--- src/rtl/clk_pkg.sv ---
// Shared types and helpers for divided-clock monitors: FSM states and the
// power-of-two period-to-scale decoder.
package clk_pkg;

  localparam int SYNC_STAGES_DEF = 2;
  localparam int SC_MAX_PW       = 33;
  localparam int SC_IDX_W        = 6;

  typedef enum logic [1:0] {
    ST_IDLE = 2'd0,
    ST_ARM  = 2'd1,
    ST_MEAS = 2'd2
  } state_e;

  typedef struct packed {
    logic                ok;
    logic [SC_IDX_W-1:0] idx;
  } sc_dec_t;

  // A legal period has exactly one bit set at position 1..size; the index is position-1.
  function automatic sc_dec_t sc_decode(input logic [SC_MAX_PW-1:0] period, input int size);
    sc_dec_t res;
    int      ones;
    res.ok  = 1'b0;
    res.idx = '0;
    ones    = 0;
    for (int p = 0; p < SC_MAX_PW; p++) begin
      if (period[p]) begin
        ones = ones + 32'sd1;
        if ((p >= 32'sd1) && (p <= size)) begin
          res.ok  = 1'b1;
          res.idx = SC_IDX_W'(p - 32'sd1);
        end
      end
    end
    if (ones != 32'sd1) begin
      res.ok = 1'b0;
    end
    return res;
  endfunction

endpackage

--- src/rtl/clk_sync.sv ---
// N-flop level synchronizer with synchronous active-high reset; reusable by
// any consumer of a divided clock.
module clk_sync #(
  parameter int N = 2
) (
  input  logic clk,
  input  logic rst,
  input  logic d,
  output logic q
);

  logic [N-1:0] stage_q;
  logic [N-1:0] stage_d;

  always_comb begin
    stage_d = {stage_q[N-2:0], d};
  end

  always_ff @(posedge clk) begin
    if (rst) begin
      stage_q <= '0;
    end else begin
      stage_q <= stage_d;
    end
  end

  assign q = stage_q[N-1];

endmodule

--- src/rtl/clk_mon.sv ---
// Measures the rise-to-rise period of a divided clock in fsys cycles, decodes
// the divider scale, and flags lock and loss-of-clock. SIZE must be 2..32.
module clk_mon
  import clk_pkg::*;
#(
  parameter int SIZE        = 8,
  parameter int SYNC_STAGES = SYNC_STAGES_DEF
) (
  input  logic                    fsys,
  input  logic                    clk_mon_rst,
  input  logic                    clk_mon_in,
  output logic [SIZE:0]           clk_mon_period,
  output logic                    clk_mon_valid,
  output logic [$clog2(SIZE)-1:0] clk_mon_sc,
  output logic                    clk_mon_sc_ok,
  output logic                    clk_mon_locked,
  output logic                    clk_mon_timeout
);

  localparam int            SC_W    = $clog2(SIZE);
  localparam logic [SIZE:0] CNT_MAX = '1;
  localparam logic [SIZE:0] CNT_ONE = {{SIZE{1'b0}}, 1'b1};

  logic            sync_s;
  logic            rise_s;
  logic            sc_fit_s;
  sc_dec_t         dec_s;
  logic            in_prev_q, in_prev_d;
  logic [SIZE:0]   cnt_q, cnt_d;
  logic [SIZE:0]   period_q, period_d;
  logic [SIZE:0]   prev_period_q, prev_period_d;
  logic [SC_W-1:0] sc_q, sc_d;
  state_e          state_q, state_d;
  logic            valid_q, valid_d;
  logic            sc_ok_q, sc_ok_d;
  logic            locked_q, locked_d;
  logic            timeout_q, timeout_d;

  clk_sync #(.N(SYNC_STAGES)) u_sync (
    .clk (fsys),
    .rst (clk_mon_rst),
    .d   (clk_mon_in),
    .q   (sync_s)
  );

  // Edge detect, saturating period counter and scale decode of the running count.
  always_comb begin
    in_prev_d = sync_s;
    rise_s    = sync_s & ~in_prev_q;
    if (rise_s) begin
      cnt_d = CNT_ONE;
    end else if (cnt_q == CNT_MAX) begin
      cnt_d = cnt_q;
    end else begin
      cnt_d = cnt_q + CNT_ONE;
    end
    dec_s    = sc_decode(SC_MAX_PW'(cnt_q), SIZE);
    sc_fit_s = ((dec_s.idx >> SC_W) == SC_IDX_W'(0));
  end

  // Measurement FSM; a rise always beats a coincident timeout.
  always_comb begin
    state_d       = state_q;
    period_d      = period_q;
    prev_period_d = prev_period_q;
    valid_d       = 1'b0;
    sc_d          = sc_q;
    sc_ok_d       = sc_ok_q;
    locked_d      = locked_q;
    timeout_d     = timeout_q;
    case (state_q)
      ST_IDLE: begin
        if (rise_s) begin
          state_d = ST_ARM;
        end else begin
          state_d = ST_IDLE;
        end
      end
      ST_ARM, ST_MEAS: begin
        if (rise_s) begin
          period_d      = cnt_q;
          prev_period_d = cnt_q;
          valid_d       = 1'b1;
          timeout_d     = 1'b0;
          locked_d      = (state_q == ST_MEAS) && (cnt_q == prev_period_q);
          state_d       = ST_MEAS;
          if (dec_s.ok && sc_fit_s) begin
            sc_d    = dec_s.idx[SC_W-1:0];
            sc_ok_d = 1'b1;
          end else begin
            sc_ok_d = 1'b0;
          end
        end else if (cnt_q == CNT_MAX) begin
          timeout_d = 1'b1;
          locked_d  = 1'b0;
          state_d   = ST_IDLE;
        end else begin
          state_d = state_q;
        end
      end
      default: begin
        state_d = ST_IDLE;
      end
    endcase
  end

  always_ff @(posedge fsys) begin
    if (clk_mon_rst) begin
      in_prev_q     <= 1'b0;
      cnt_q         <= '0;
      state_q       <= ST_IDLE;
      period_q      <= '0;
      prev_period_q <= '0;
      valid_q       <= 1'b0;
      sc_q          <= '0;
      sc_ok_q       <= 1'b0;
      locked_q      <= 1'b0;
      timeout_q     <= 1'b0;
    end else begin
      in_prev_q     <= in_prev_d;
      cnt_q         <= cnt_d;
      state_q       <= state_d;
      period_q      <= period_d;
      prev_period_q <= prev_period_d;
      valid_q       <= valid_d;
      sc_q          <= sc_d;
      sc_ok_q       <= sc_ok_d;
      locked_q      <= locked_d;
      timeout_q     <= timeout_d;
    end
  end

  assign clk_mon_period  = period_q;
  assign clk_mon_valid   = valid_q;
  assign clk_mon_sc      = sc_q;
  assign clk_mon_sc_ok   = sc_ok_q;
  assign clk_mon_locked  = locked_q;
  assign clk_mon_timeout = timeout_q;

endmodule

--- config.mk ---
export PLATFORM = asap7
export DESIGN_NAME = clk_mon
export DESIGN_NICKNAME = d
export VERILOG_FILES = /design/src/rtl/clk_pkg.sv /design/src/rtl/clk_sync.sv /design/src/rtl/clk_mon.sv
export SDC_FILE = /design/constraint.sdc
export NUM_CORES = 1
export LEC_CHECK = 0
export BUFFER_PORTS_ARGS = -buffer_cell BUFx2_ASAP7_75t_R
export CAP_MARGIN = 10
export CORE_ASPECT_RATIO = 0.9
export CORE_MARGIN = 2
export CORE_UTILIZATION = 45
export CORNER = BC
export DETAILED_ROUTE_END_ITERATION = 7
export PLACE_DENSITY = 0.65
export SYNTH_ARGS = -nofsm -noshare
export SYNTH_HDL_FRONTEND = slang
export SYNTH_SLANG_ARGS = --single-unit
--- constraint.sdc ---
# times in ps, capacitances in fF
create_clock -name fsys -period 220 [get_ports fsys]
set_clock_uncertainty 5 [all_clocks]
set_input_delay 44 -clock fsys [delete_from_list [all_inputs] [get_ports fsys]]
set_output_delay 44 -clock fsys [all_outputs]
set_load 5 [all_outputs]
### After elaboration in Yosys (flattened, before gate mapping)

Index checks and enable logic that the tools add are counted.

| storage, ports and cells | value |
|---|---|
| register bits | 30 |
| latch bits | 0 |
| memory bits (writable) | 0 |
| memory bits (read-only) | 0 |
| logic and storage cells | 71 |
| memories kept | 0 |

| operators by class | value |
|---|---|
| add/subtract/negate cells | 9 |
| multiply operators | 0 |
| div/mod/pow operators | 0 |
| $lt $le $gt $ge | 0 |
| equal/unequal tests | 7 |
| shifts and indexed selects | 0 |
| multiplexer cells | 30 |
| bitwise logic cells | 3 |
| reductions and logical operators | 11 |

Operators with widths:

| operator | count |
|---|---|
| 32-bit by 2-bit adder with 32-bit output, second input constant | 8 |
| 32-bit 2-to-1 mux | 8 |
| 7-bit 2-to-1 mux | 8 |
| 32-bit by 2-bit inequality test with 1-bit output, second input constant | 1 |
| 1-bit 2-to-1 mux | 11 |
| 9-bit by 1-bit adder with 9-bit output, second input constant | 1 |
| 9-bit == test | 1 |
| 9-bit == test, second input constant | 1 |
| 6-bit logical NOT | 1 |
| 2-bit OR reduction | 3 |
| 2-bit 2-to-1 mux | 2 |
| 2-bit one-hot mux with 2 select lines | 1 |
| 2-bit AND reduction | 2 |
| 3-bit inequality test, second input constant | 1 |
| 3-bit AND reduction | 1 |
| 2-bit by 1-bit == test with 1-bit output, second input constant | 1 |
| 2-bit == test, second input constant | 1 |
| 1-bit logical AND | 2 |
| 2-bit logical NOT | 1 |
| 2-bit inequality test, second input constant | 1 |
| 1-bit inverter | 2 |
| 2-bit nonzero test | 1 |
| 1-bit bitwise AND | 1 |

### Logic depth before layout (Yosys ltp)

Gate-level depths: netlist (run 1).

| logic depth | value |
|---|---|
| word-level depth | 21 |
| gate-level depth with buffers | 7 |
| mapped depth without buffers | 6 |

### Cells and area by module

From an unflattened synthesis (run 1), not the netlist that was laid out.

| unflattened totals | value |
|---|---|
| cell total of the unflattened synthesis | 182 |
| area total of the unflattened synthesis | 23.926 um2 |

Modules (own cells, without submodules):

| module | times used | cells each | area an instance (um2) |
|---|---|---|---|
| clk_mon | 1 | 176 | 23.007 |
| clk_sync | 1 | 6 | 0.919 |

### Worst setup path after synthesis (run 1)

OpenSTA, ideal clock, no wires.

| timing | value |
|---|---|
| path kind | reg2reg |
| start | register state_q[0] |
| end | register sc_q[0] (netlist: clk_mon_sc[0]) |
| data arrival time | 187.3 ps |
| setup slack | 12.6 ps |
| cell stages (with the launch flop) | 7 |
| period minus slack after synthesis | 207.4 ps |
| path through | DFFHQNx1 XOR2x1 AND3x1 AND3x1 AND5x2 AND4x1 AO21x2 |

| on the way | value |
|---|---|
| word-level cells in the longest chain between the ends | 3 |
| elaborated cells on any way between the ends | 4 |

RTL lines:

| what | RTL line | RTL |
|---|---|---|
| from (decl) | clk_mon.sv:33 | `state_e state_q, state_d;` |
| from (signal assigned) | clk_mon.sv:122 | `state_q <= state_d;` |
| 2-bit == test / 2-bit by 1-bit == test with 1-bit output (equally long branches) | clk_mon.sv:71 | `case (state_q)` |
| 2-bit OR reduction (*) | clk_mon.sv:71 |  |
| 3-bit AND reduction (no line) (*) | - |  |
| to (signal assigned) | clk_mon.sv:115 | `sc_q <= '0;` |
| to (signal assigned) | clk_mon.sv:126 | `sc_q <= sc_d;` |
| to (decl) | clk_mon.sv:32 | `logic [SC_W-1:0] sc_q, sc_d;` |

Every way passes the cells marked *; elsewhere a longest branch is shown, timed or not.
A chain may end at the register's enable or synchronous reset.

### Worst setup path in the final report (run 1)

| timing | value |
|---|---|
| start | register cnt_q[7] |
| end | register cnt_q[4] |

| on the way | value |
|---|---|
| word-level cells in the longest chain between the ends | 1 |

RTL lines:

| what | RTL line | RTL |
|---|---|---|
| from (decl) | clk_mon.sv:29 | `logic [SIZE:0] cnt_q, cnt_d;` |
| from (signal assigned) | clk_mon.sv:121 | `cnt_q <= cnt_d;` |
| 9-bit == test | clk_mon.sv:52 | `end else if (cnt_q == CNT_MAX) begin` |

No other way between the ends.

==> results of run 1 <==
## synth_stat cells, drive strengths merged
library cell,n
OR2,5
OAI21,2
NAND2,18
NOR2,9
AO21,14
AOI221,1
BUF,13
XNOR2,6
DFFHQN,30
OR4,3
OAI22,1
OA21,2
AO221,3
AND5,2
INV,28
AOI21,7
AND4,3
MAJ,1
AND2,7
AND3,8
OA211,12
XOR2,7
OR3,6
## worst register-to-register path: cells and delay by family (launching register included)
family | cells | stage delay [ps]
xor gates and xnor gates | 1 | 12
and+or+nand+nor | 5 | 123
DFF | 1 | 60
## path summary, 6_finish.rpt
path | from | end | slack [ps]
max | cnt_q[7] | cnt_q[4] | 13
min | clk_mon_in | u_sync.stage_q[0] | 10
max reg2reg | cnt_q[7] | cnt_q[4] | 13
min reg2reg | u_sync.stage_q[0] | u_sync.stage_q[1] | 29
## through the flow
stage / cell area [um2] / setup slack, ps / std cells
3_5_place_dp: 27.0 / 10.9 / 258
4_1_cts: 28.1 / 12.6 / 266
2_1_floorplan: 24.1 / 12.6 / 188
3_3_place_gp: 27.0 / 12.3 / 258
5_1_grt: 28.1 / 7.94 / 266
6_report: 28.1 / 13.3 / 266
## per-layer routing
metal | GRT usage (%) | share of wire, % | wire length (um) | vias to the layer above
M1 | - | - | - | 664
M2 | 8.67 | 42 | 176 | 863
M3 | 8.14 | 47 | 201 | 60
M4 | 2.13 | 8.0 | 34 | 13
M5 | 1.17 | 2.6 | 11 | 0
M6 | 0 | 0 | 0 | 0
M7 | 0 | 0 | 0 | -
## report_power, final
group | internal [mW] | switching (mW) | total, mW | leakage [nW]
registers | 0.209 | 0.00473 | 0.214 | 4.93
logic | 0.0240 | 0.0243 | 0.0484 | 13.9
clock network | 0.132 | 0.0765 | 0.208 | 0.989
## state kept, by name, indices dropped and copies added (netlist names)
signal	count
state_q	2
clk_mon_valid	1
cnt_q	9
in_prev_q	1
prev_period_q	9
u_sync.stage_q	2
clk_mon_locked	1
clk_mon_sc_ok	1
clk_mon_timeout	1
clk_mon_sc	3
## kinds of logic after synthesis
kind of cell               count (synthesis)  synth area share (%)
xor gates and xnor gates                  13                  8.95
adders and majority gates                  1                 0.544
buffers and inverters                     41                  10.2
DFF                                       30                  36.3
and+or+nand+nor                           61                  24.5
AOI/OAI and AO/OA                         42                  19.5
## cell type report
class	instances	area share [%]
clock buffers	8	4.10
inverters	28	4.36
multi-input cells	117	45.9
flip-flops and latches	30	31.1
well taps	50	5.19
repair buffers	33	9.34
==> impl_metrics.sql, run 1 <==
INSERT INTO impl_metrics (metric_group, metric, value, unit) VALUES
('run_status', 'outcome', 'complete, no violations', ''),
('worst_hold_path', 'hold-path-cell-count', '2', ''),
('pwr', 'report.power.total', '0.471', 'mW'),
('clock_tree', 'cts-root-to-sink-buffers', '2', ''),
('setup_path', 'highest_delay_cell_along_the_critical_path', 'DFFHQNx1_ASAP7_75t_R', ''),
('drt', 'drt-wirelength-per-cell', '1.59', 'um'),
('yosys', 'synthesis.yosys.warnings', '1', ''),
('setup_path', 'path_cells', 'NOR2x1 -> AND5x2 -> OR3x2 -> OR3x1 -> XNOR2x1 -> AND2x4', ''),
('drt', 'routed_wl', '424', 'um'),
('timing', 'min_period', '207', 'ps'),
('floorplanning', 'top_level_ports', '19', ''),
('clock_tree', 'cts_sinks', '30', ''),
('clock_tree', 'ctsHtreeMaxLevel', '2', ''),
('yosys', 'synth.cell_area', '24.1', 'um2'),
('timing', 'finalHoldViolCount', '0', ''),
('finish', 'layout-drive-gt1-share', '38.0', '%'),
('placement', 'place.detailed.hpwl', '341', 'um'),
('clock_tree', 'holdBufCountCts', '0', ''),
('yosys', 'syn_area_per_cell', '0.128', 'um2'),
('yosys', 'ys_top_cells_by_area', 'DFFHQNx1_ASAP7_75t_R, NAND2x1_ASAP7_75t_R, OA211x2_ASAP7_75t_R', ''),
('flow_run', 'drv_cap', '0', ''),
('setup_path', 'crit_family', 'simple AND/OR/NAND/NOR gates', ''),
('clock_tree', 'insertion_delay', '37', 'ps'),
('finish', 'fin_nets', '218', ''),
('placement', 'placement.io_buffers', '18', ''),
('pwr', 'power.ir.vdd_worst', '3.56', 'mV'),
('clock_tree', 'cts_buffers', '5', ''),
('setup_path', 'critical_path_depth', '6', ''),
('finish', 'area.growth.synth_to_final', '16.6', '%'),
('floorplanning', 'row_count', '25', ''),
('drt', 'num_vias', '1600', ''),
('finish', 'post-route-util', '54.7', '%'),
('global_routing', 'grt_max_degree', '22', ''),
('timing', 'timing.final.crit_share', '94.0', '%'),
('clock_tree', 'tritoncts', 'done', ''),
('timing', 'worst-slew-pin-transition', '56.9', 'ps'),
('setup_path', 'timing.critical_path.to_type', 'flop', ''),
('clock_tree', 'cts_resized', '0', ''),
('clock_tree', 'cts_post_setup_buffers_inserted', '0', ''),
('setup_path', 'worstPathMaxFanout', '8', ''),
('timing', 'max_clock_freq', '4.84', 'GHz'),
('clock_tree', 'clockRootBuffer', 'BUFx2_ASAP7_75t_R', ''),
('floorplanning', 'fp.coreArea', '51.4', 'um2'),
('timing', 'slew_viols_final', '0', ''),
('finish', 'multiInputGateArea', '12.9', 'um2'),
('global_routing', 'grtUsageTotal', '4.14', '%'),
('floorplanning', 'die_w', '11.7', 'um'),
('timing', 'rsz_0062_raised_after_global_routing', 'false', ''),
('placement', 'finalWeightedCongestion', '0.524', ''),
('finish', 'final.fill_count', '271', ''),
('yosys', 'area_share_of_the_leading_cell_type_in_the_synthesized_netlist', '36.3', '%'),
('global_routing', 'wire_length_of_the_first_global_routing_pass', '692', 'um'),
('timing', 'worst_slew_margin_rel', '82.2', '%'),
('setup_path', 'timing.reg2reg.worst_path_depth', '6', ''),
('setup_path', 'worstPathRequired', '245', 'ps'),
('floorplanning', 'design.die.area', '128', 'um2'),
('drt', 'drc', '0', ''),
('yosys', 'yosysUniqueCellTypes', '32', ''),
('timing', 'finalSetupViolCount', '0', ''),
('yosys', 'seq_area_frac_synth', '36.3', '%'),
('finish', 'diodes', '0', ''),
('yosys', 'cell_count_after_synthesis', '188', ''),
('yosys', 'postSynthNetCount', '191', ''),
('setup_path', 'startpoint_type_of_the_worst_setup_path', 'flop', ''),
('finish', 'layout.cells.most_common_list', 'DFFHQNx1_ASAP7_75t_R, INVx1_ASAP7_75t_R, BUFx2_ASAP7_75t_R', ''),
('finish', 'layout_commonest_cell', 'DFFHQNx1_ASAP7_75t_R', ''),
('global_routing', 'number_of_global_route_vias_before_repair', '1504', ''),
('drt', 'antenna_violating_nets_post_route', '0', ''),
('setup_path', 'path_buf_inv', '0', ''),
('timing', 'finalSetupTns', '0', 'ps'),
('finish', 'sequential_cell_area', '8.75', 'um2');
No activity file was read; power rests on OpenSTA's default activity.
==> run 2, diff against run 1 <==
--- a/config.mk
+++ b/config.mk
@@ -13,6 +13,7 @@
 export CORNER = BC
 export DETAILED_ROUTE_END_ITERATION = 7
 export PLACE_DENSITY = 0.65
+export RECOVER_POWER = 50
 export SYNTH_ARGS = -nofsm -noshare
 export SYNTH_HDL_FRONTEND = slang
 export SYNTH_SLANG_ARGS = --single-unit
==> run 2 against run 1 <==
Design area is 0.21% lower. Worst hold slack barely moved. First-iteration DRC count unchanged. Sequential power hardly changed. Critical path depth unchanged. Cell count unchanged. Sequential cell count stayed put. Non-clock buffer count stayed put. Global-route usage did not move. Die area unchanged. Critical endpoint is now clk_mon_sc[0]. Largest power group unchanged. Highest routed layer unchanged.
==> impl_metrics.sql, run 2 (same netlist as run 1, synthesis figures left out) <==
INSERT INTO impl_metrics (metric_group, metric, value, unit) VALUES
('setup_path', 'highest_delay_cell_along_the_critical_path', 'DFFHQNx1_ASAP7_75t_R', ''),
('clock_tree', 'cts_sinks', '30', ''),
('timing', 'min_period', '206', 'ps'),
('setup_path', 'timing_worst_setup_path_type', 'flop to flop', ''),
('global_routing', 'wire_length_of_the_first_global_routing_pass', '692', 'um'),
('clock_tree', 'insertion_delay', '37', 'ps'),
('setup_path', 'critical_path_arrival', '232', 'ps'),
('clock_tree', 'cts_buffers', '5', ''),
('timing', 'finalSetupTns', '0', 'ps'),
('timing', 'max_clock_freq', '4.85', 'GHz'),
('worst_hold_path', 'hp-start', 'clk_mon_in', ''),
('placement', 'dpl_cell_area', '27.0', 'um2'),
('finish', 'layout-drive-gt1-share', '38.0', '%'),
('finish', 'fin_nets', '218', ''),
('setup_path', 'worstPathRequired', '245', 'ps'),
('pwr', 'power_density', '16800', 'nW/um2'),
('drt', 'drt_pass1_iterations', '2', ''),
('floorplanning', 'initial_utilization', '46.9', '%'),
('timing', 'final_critical_path_setup_slack', '13.7', 'ps'),
('clock_tree', 'cts_post_setup_buffers_inserted', '0', ''),
('worst_hold_path', 'min-delay-path-class', 'input pin to flop', ''),
('clock_tree', 'clockRootBuffer', 'BUFx2_ASAP7_75t_R', ''),
('floorplanning', 'chipHeight', '10.9', 'um'),
('setup_path', 'worstPathMaxFanout', '5', ''),
('setup_path', 'critPathMaxStageDelay', '54', 'ps'),
('drt', 'drc', '0', ''),
('clock_tree', 'holdBufCountCts', '0', ''),
('drt', 'num_vias', '1608', ''),
('drt', 'antenna_violating_nets_post_route', '0', ''),
('finish', 'diodes', '0', ''),
('timing', 'rsz_0062_raised_after_global_routing', 'false', ''),
('pwr', 'cellLeakagePower', '19.6', 'nW'),
('clock_tree', 'tritoncts', 'done', ''),
('clock_tree', 'cts-root-to-sink-buffers', '2', ''),
('setup_path', 'path_cells', 'XOR2x1 -> XNOR2x1 -> AO21x1 -> AND5x2 -> AND4x1 -> AO21x2', ''),
('global_routing', 'globalRouteOverflowTotal', '0', ''),
('clock_tree', 'ctsHtreeMaxLevel', '2', ''),
('placement', 'placement.io_buffers', '18', ''),
('placement', 'place.detailed.hpwl', '341', 'um'),
('global_routing', 'grtUsageTotal', '4.14', '%'),
('run_status', 'outcome', 'complete, no violations', ''),
('drt', 'routed_wl', '424', 'um'),
('finish', 'layout_commonest_cell', 'DFFHQNx1_ASAP7_75t_R', ''),
('timing', 'worst-slew-pin-transition', '65.3', 'ps'),
('global_routing', 'number_of_global_route_vias_before_repair', '1504', ''),
('clock_tree', 'clock_pin_slew_of_the_registers_on_the_worst_case_setup_and_hold_paths', '24', 'ps'),
('timing', 'finalSetupViolCount', '0', ''),
('floorplanning', 'design.die.area', '128', 'um2'),
('drt', 'post_drt_via_cell_ratio', '6.05', ''),
('setup_path', 'timing.critical_path.to_type', 'flop', ''),
('drt', 'drt-wirelength-per-cell', '1.59', 'um'),
('floorplanning', 'row_count', '25', ''),
('placement', 'finalWeightedCongestion', '0.524', ''),
('timing', 'slew_viols_final', '0', ''),
('floorplanning', 'die_w', '11.7', 'um'),
('timing', 'hold_slack', '10.3', 'ps'),
('flow_run', 'drv_cap', '0', ''),
('setup_path', 'startpoint_type_of_the_worst_setup_path', 'flop', ''),
('finish', 'layout.cells.most_common_list', 'DFFHQNx1_ASAP7_75t_R, INVx1_ASAP7_75t_R, BUFx2_ASAP7_75t_R', ''),
('setup_path', 'path_buf_inv', '0', ''),
('pwr', 'power.ir.vdd_worst', '3.44', 'mV'),
('placement', 'dpl_worst_slack', '10.9', 'ps'),
('setup_path', 'timing.rr.start', 'cnt_q[0]', ''),
('finish', 'final_cell_area', '28.1', 'um2'),
('timing', 'timing.final.crit_share', '93.8', '%'),
('floorplanning', 'fp.coreArea', '51.4', 'um2'),
('floorplanning', 'top_level_ports', '19', ''),
('timing', 'worst_slew_margin_rel', '79.6', '%'),
('timing', 'finalHoldViolCount', '0', ''),
('setup_path', 'setup.worst_path.start', 'cnt_q[0]', ''),
('drt', 'detailedRoute.firstIterationViolations', '12', ''),
('global_routing', 'grt_max_degree', '22', ''),
('finish', 'area.growth.synth_to_final', '16.3', '%'),
('clock_tree', 'cts_resized', '0', ''),
('setup_path', 'crit_family', 'simple AND/OR/NAND/NOR gates', '');
## run 2: final timing paths
path / endpoint / slack (ps) / depth (start not counted)
worst max-delay path: clk_mon_sc[0] / 14 / 6
worst min-delay path: u_sync.stage_q[0] / 10 / 2
worst max register to register: clk_mon_sc[0] / 14 / 6
worst min register to register: u_sync.stage_q[1] / 29 / 1
## run 2: layout make-up
type / instances / area (um2)
tap: 50 / 1.46
fill: 275 / 23.3
inverter: 28 / 1.22
sequential: 30 / 8.75
clock buffer: 8 / 1.15
timing repair buffer: 33 / 2.57
multi-input combinational: 117 / 12.9
## run 2: metrics by stage
stage	power (mW)	std cells	utilization, %
after global placement	0.271	258	52.5
after CTS	0.473	266	54.7
final	0.471	266	54.6
after detailed placement	0.271	258	52.5
after global routing	0.481	266	54.6
after floorplan	0.267	188	-
## run 2: report_power, final
part	total (mW)	switching [mW]	internal [mW]	leakage [nW]
Clock	0.209	0.0766	0.132	0.989
Combinational	0.0482	0.0244	0.0239	13.7
Sequential	0.214	0.00473	0.209	4.93
Total	0.471	0.106	0.365	19.6
## run 2: per-layer routing
metal | part of all wire (%) | global-route usage [%] | wire length, um | up-vias
M4 | 7.8 | 2.13 | 33 | 13
M6 | 0 | 0 | 0 | 0
M3 | 47 | 8.14 | 200 | 64
M1 | - | - | - | 664
M7 | 0 | 0 | 0 | -
M5 | 2.6 | 1.17 | 11 | 0
M2 | 42 | 8.67 | 178 | 867
==> run 3, diff against run 2 <==
==> constraint.sdc (replaced) <==
# times in ps, capacitances in fF
create_clock -name fsys -period 230 [get_ports fsys]
set_clock_uncertainty 5 [all_clocks]
set_input_delay 46 -clock fsys [delete_from_list [all_inputs] [get_ports fsys]]
set_output_delay 46 -clock fsys [all_outputs]
set_load 5 [all_outputs]
==> run 3 against run 2 <==
Non-clock buffer count is 3 lower. Highest routed layer unchanged. Worst setup slack gained 7.7 ps. Sequential power down 4%. Critical endpoint unchanged. Global-route usage up 0.13 points. Power fell by 16%. Combinational power fell by 3%. Largest power group unchanged. Sequential share of layout area up 0.63 points. Cell count decreased by 1.1%. Sequential cell count stayed put. Design area down 2.0%.
==> impl_metrics.sql, run 3 (same netlist as run 1, synthesis figures left out) <==
INSERT INTO impl_metrics (metric_group, metric, value, unit) VALUES
('run_status', 'outcome', 'complete, no violations', ''),
('setup_path', 'highest_delay_cell_along_the_critical_path', 'DFFHQNx1_ASAP7_75t_R', ''),
('finish', 'area.growth.synth_to_final', '14.0', '%'),
('drt', 'm4RoutedLength', '39', 'um'),
('worst_hold_path', 'hold-path-cell-count', '2', ''),
('timing', 'worst_slew_margin_rel', '80.1', '%'),
('global_routing', 'globalRouteOverflowTotal', '0', ''),
('worst_hold_path', 'min-delay-path-class', 'input pin to flop', ''),
('drt', 'detail_route.wirelength.m2', '180', 'um'),
('clock_tree', 'cts-root-to-sink-buffers', '2', ''),
('setup_path', 'timing.reg2reg.worst_path_depth', '6', ''),
('setup_path', 'path_cells', 'XOR2x1 -> XNOR2x1 -> AO21x1 -> AND5x2 -> AND4x1 -> AO21x2', ''),
('pwr', 'power_density', '14300', 'nW/um2'),
('clock_tree', 'insertion_delay', '37', 'ps'),
('timing', 'hold_slack', '13.5', 'ps'),
('timing', 'min_period', '209', 'ps'),
('drt', 'm3RoutedLength', '207', 'um'),
('drt', 'detailedRoute.firstIterationViolations', '22', ''),
('clock_tree', 'clock_pin_slew_of_the_registers_on_the_worst_case_setup_and_hold_paths', '21', 'ps'),
('timing', 'rsz_0062_raised_after_global_routing', 'false', ''),
('clock_tree', 'ctsHtreeMaxLevel', '2', ''),
('global_routing', 'number_of_global_route_vias_before_repair', '1577', ''),
('clock_tree', 'cts_resized', '0', ''),
('global_routing', 'grt_max_degree', '22', ''),
('timing', 'timing.final.crit_share', '90.7', '%'),
('pwr', 'power.ir.vdd_worst', '3.56', 'mV'),
('clock_tree', 'holdBufCountCts', '0', ''),
('setup_path', 'critPathMaxStageDelay', '55', 'ps'),
('pwr', 'cellLeakagePower', '19.0', 'nW'),
('setup_path', 'worstPathRequired', '254', 'ps'),
('finish', 'final.fill_count', '283', ''),
('setup_path', 'startpoint_type_of_the_worst_setup_path', 'flop', ''),
('timing', 'finalHoldViolCount', '0', ''),
('global_routing', 'wire_length_of_the_first_global_routing_pass', '719', 'um'),
('timing', 'finalSetupTns', '0', 'ps'),
('timing', 'max_clock_freq', '4.79', 'GHz'),
('floorplanning', 'fp.coreArea', '51.4', 'um2'),
('finish', 'fin_nets', '215', ''),
('drt', 'drt-wirelength-per-cell', '1.66', 'um'),
('timing', 'worst-slew-pin-transition', '63.7', 'ps'),
('floorplanning', 'design.die.area', '128', 'um2'),
('flow_run', 'drv_cap', '0', ''),
('clock_tree', 'clockRootBuffer', 'BUFx2_ASAP7_75t_R', ''),
('clock_tree', 'cts_buffers', '5', ''),
('clock_tree', 'cts_post_setup_buffers_inserted', '0', ''),
('clock_tree', 'cts_sinks', '30', ''),
('finish', 'layout.cells.most_common_list', 'DFFHQNx1_ASAP7_75t_R, INVx1_ASAP7_75t_R, BUFx2_ASAP7_75t_R', ''),
('pwr', 'report.power.total', '0.394', 'mW'),
('placement', 'place.detailed.hpwl', '343', 'um'),
('finish', 'layout-drive-gt1-share', '37.1', '%'),
('finish', 'layout_commonest_cell', 'DFFHQNx1_ASAP7_75t_R', ''),
('drt', 'post_drt_via_cell_ratio', '6.10', ''),
('floorplanning', 'initial_utilization', '46.9', '%'),
('drt', 'num_vias', '1603', ''),
('floorplanning', 'top_level_ports', '19', ''),
('floorplanning', 'die_w', '11.7', 'um'),
('timing', 'finalSetupViolCount', '0', ''),
('setup_path', 'worstPathMaxFanout', '5', ''),
('setup_path', 'timing_worst_setup_path_type', 'flop to flop', ''),
('global_routing', 'grtUsageTotal', '4.27', '%'),
('drt', 'routed_wl', '436', 'um'),
('floorplanning', 'chipHeight', '10.9', 'um'),
('placement', 'dpl_worst_slack', '19.7', 'ps'),
('placement', 'placement.io_buffers', '18', ''),
('finish', 'finalNonFillerCells', '263', ''),
('setup_path', 'path_buf_inv', '0', ''),
('drt', 'antenna_violating_nets_post_route', '0', ''),
('placement', 'placedCellCount', '255', ''),
('setup_path', 'critical_path_depth', '6', ''),
('floorplanning', 'row_count', '25', ''),
('timing', 'final_critical_path_setup_slack', '21.3', 'ps'),
('setup_path', 'critical_path_arrival', '233', 'ps'),
('setup_path', 'crit_family', 'simple AND/OR/NAND/NOR gates', ''),
('drt', 'drc', '0', ''),
('timing', 'slew_viols_final', '0', ''),
('finish', 'diodes', '0', ''),
('drt', 'drt_pass1_iterations', '3', ''),
('setup_path', 'timing.critical_path.to_type', 'flop', ''),
('placement', 'finalWeightedCongestion', '0.517', ''),
('clock_tree', 'tritoncts', 'done', '');
[run 3: cell count changes in the layout (fill, tap and decap cells not counted), sizes merged]
cell  change
BUF       -3
[run 3: routing by layer]
| layer | share of wire, % | track usage [%] | up-vias |
|---|---|---|---|
| M1 | - | - | 659 |
| M2 | 41 | 9.48 | 862 |
| M3 | 47 | 8.05 | 69 |
| M4 | 8.9 | 2.16 | 13 |
| M5 | 2.1 | 1.11 | 0 |
| M6 | 0 | 0 | 0 |
| M7 | 0 | 0 | - |
[run 3: area by class of cell]
class                           instances  area [um2]  share of cell area, %
Tap cell                               50        1.46                   5.30
Sequential cell                        30        8.75                   31.8
Clock buffer                            8       0.787                   2.86
Multi-Input combinational cell        117        12.9                   46.9
Timing Repair Buffer                   30        2.38                   8.64
Inverter                               28        1.22                   4.45
[run 3: per-stage QoR]
stage	util (%)	instance area, um2
floorplan	-	24.1
global placement	52.1	26.8
detailed placement	52.1	26.8
CTS	53.6	27.5
global route	53.5	27.5
finish	53.5	27.5
[run 3: worst paths after layout]
| check | startpoint | endpoint | slack, ps |
|---|---|---|---|
| max reg2reg | cnt_q[0] | clk_mon_sc[0] | 21 |
| min | clk_mon_in | u_sync.stage_q[0] | 13 |
| min reg2reg | u_sync.stage_q[0] | u_sync.stage_q[1] | 29 |
| max | cnt_q[0] | clk_mon_sc[0] | 21 |
[run 3: report_power, final]
part           switching, mW  total [mW]  internal [mW]  leakage, nW
Sequential           0.00466       0.205          0.200         4.93
Combinational         0.0237      0.0466         0.0228         13.5
Clock                 0.0684       0.143         0.0743        0.576
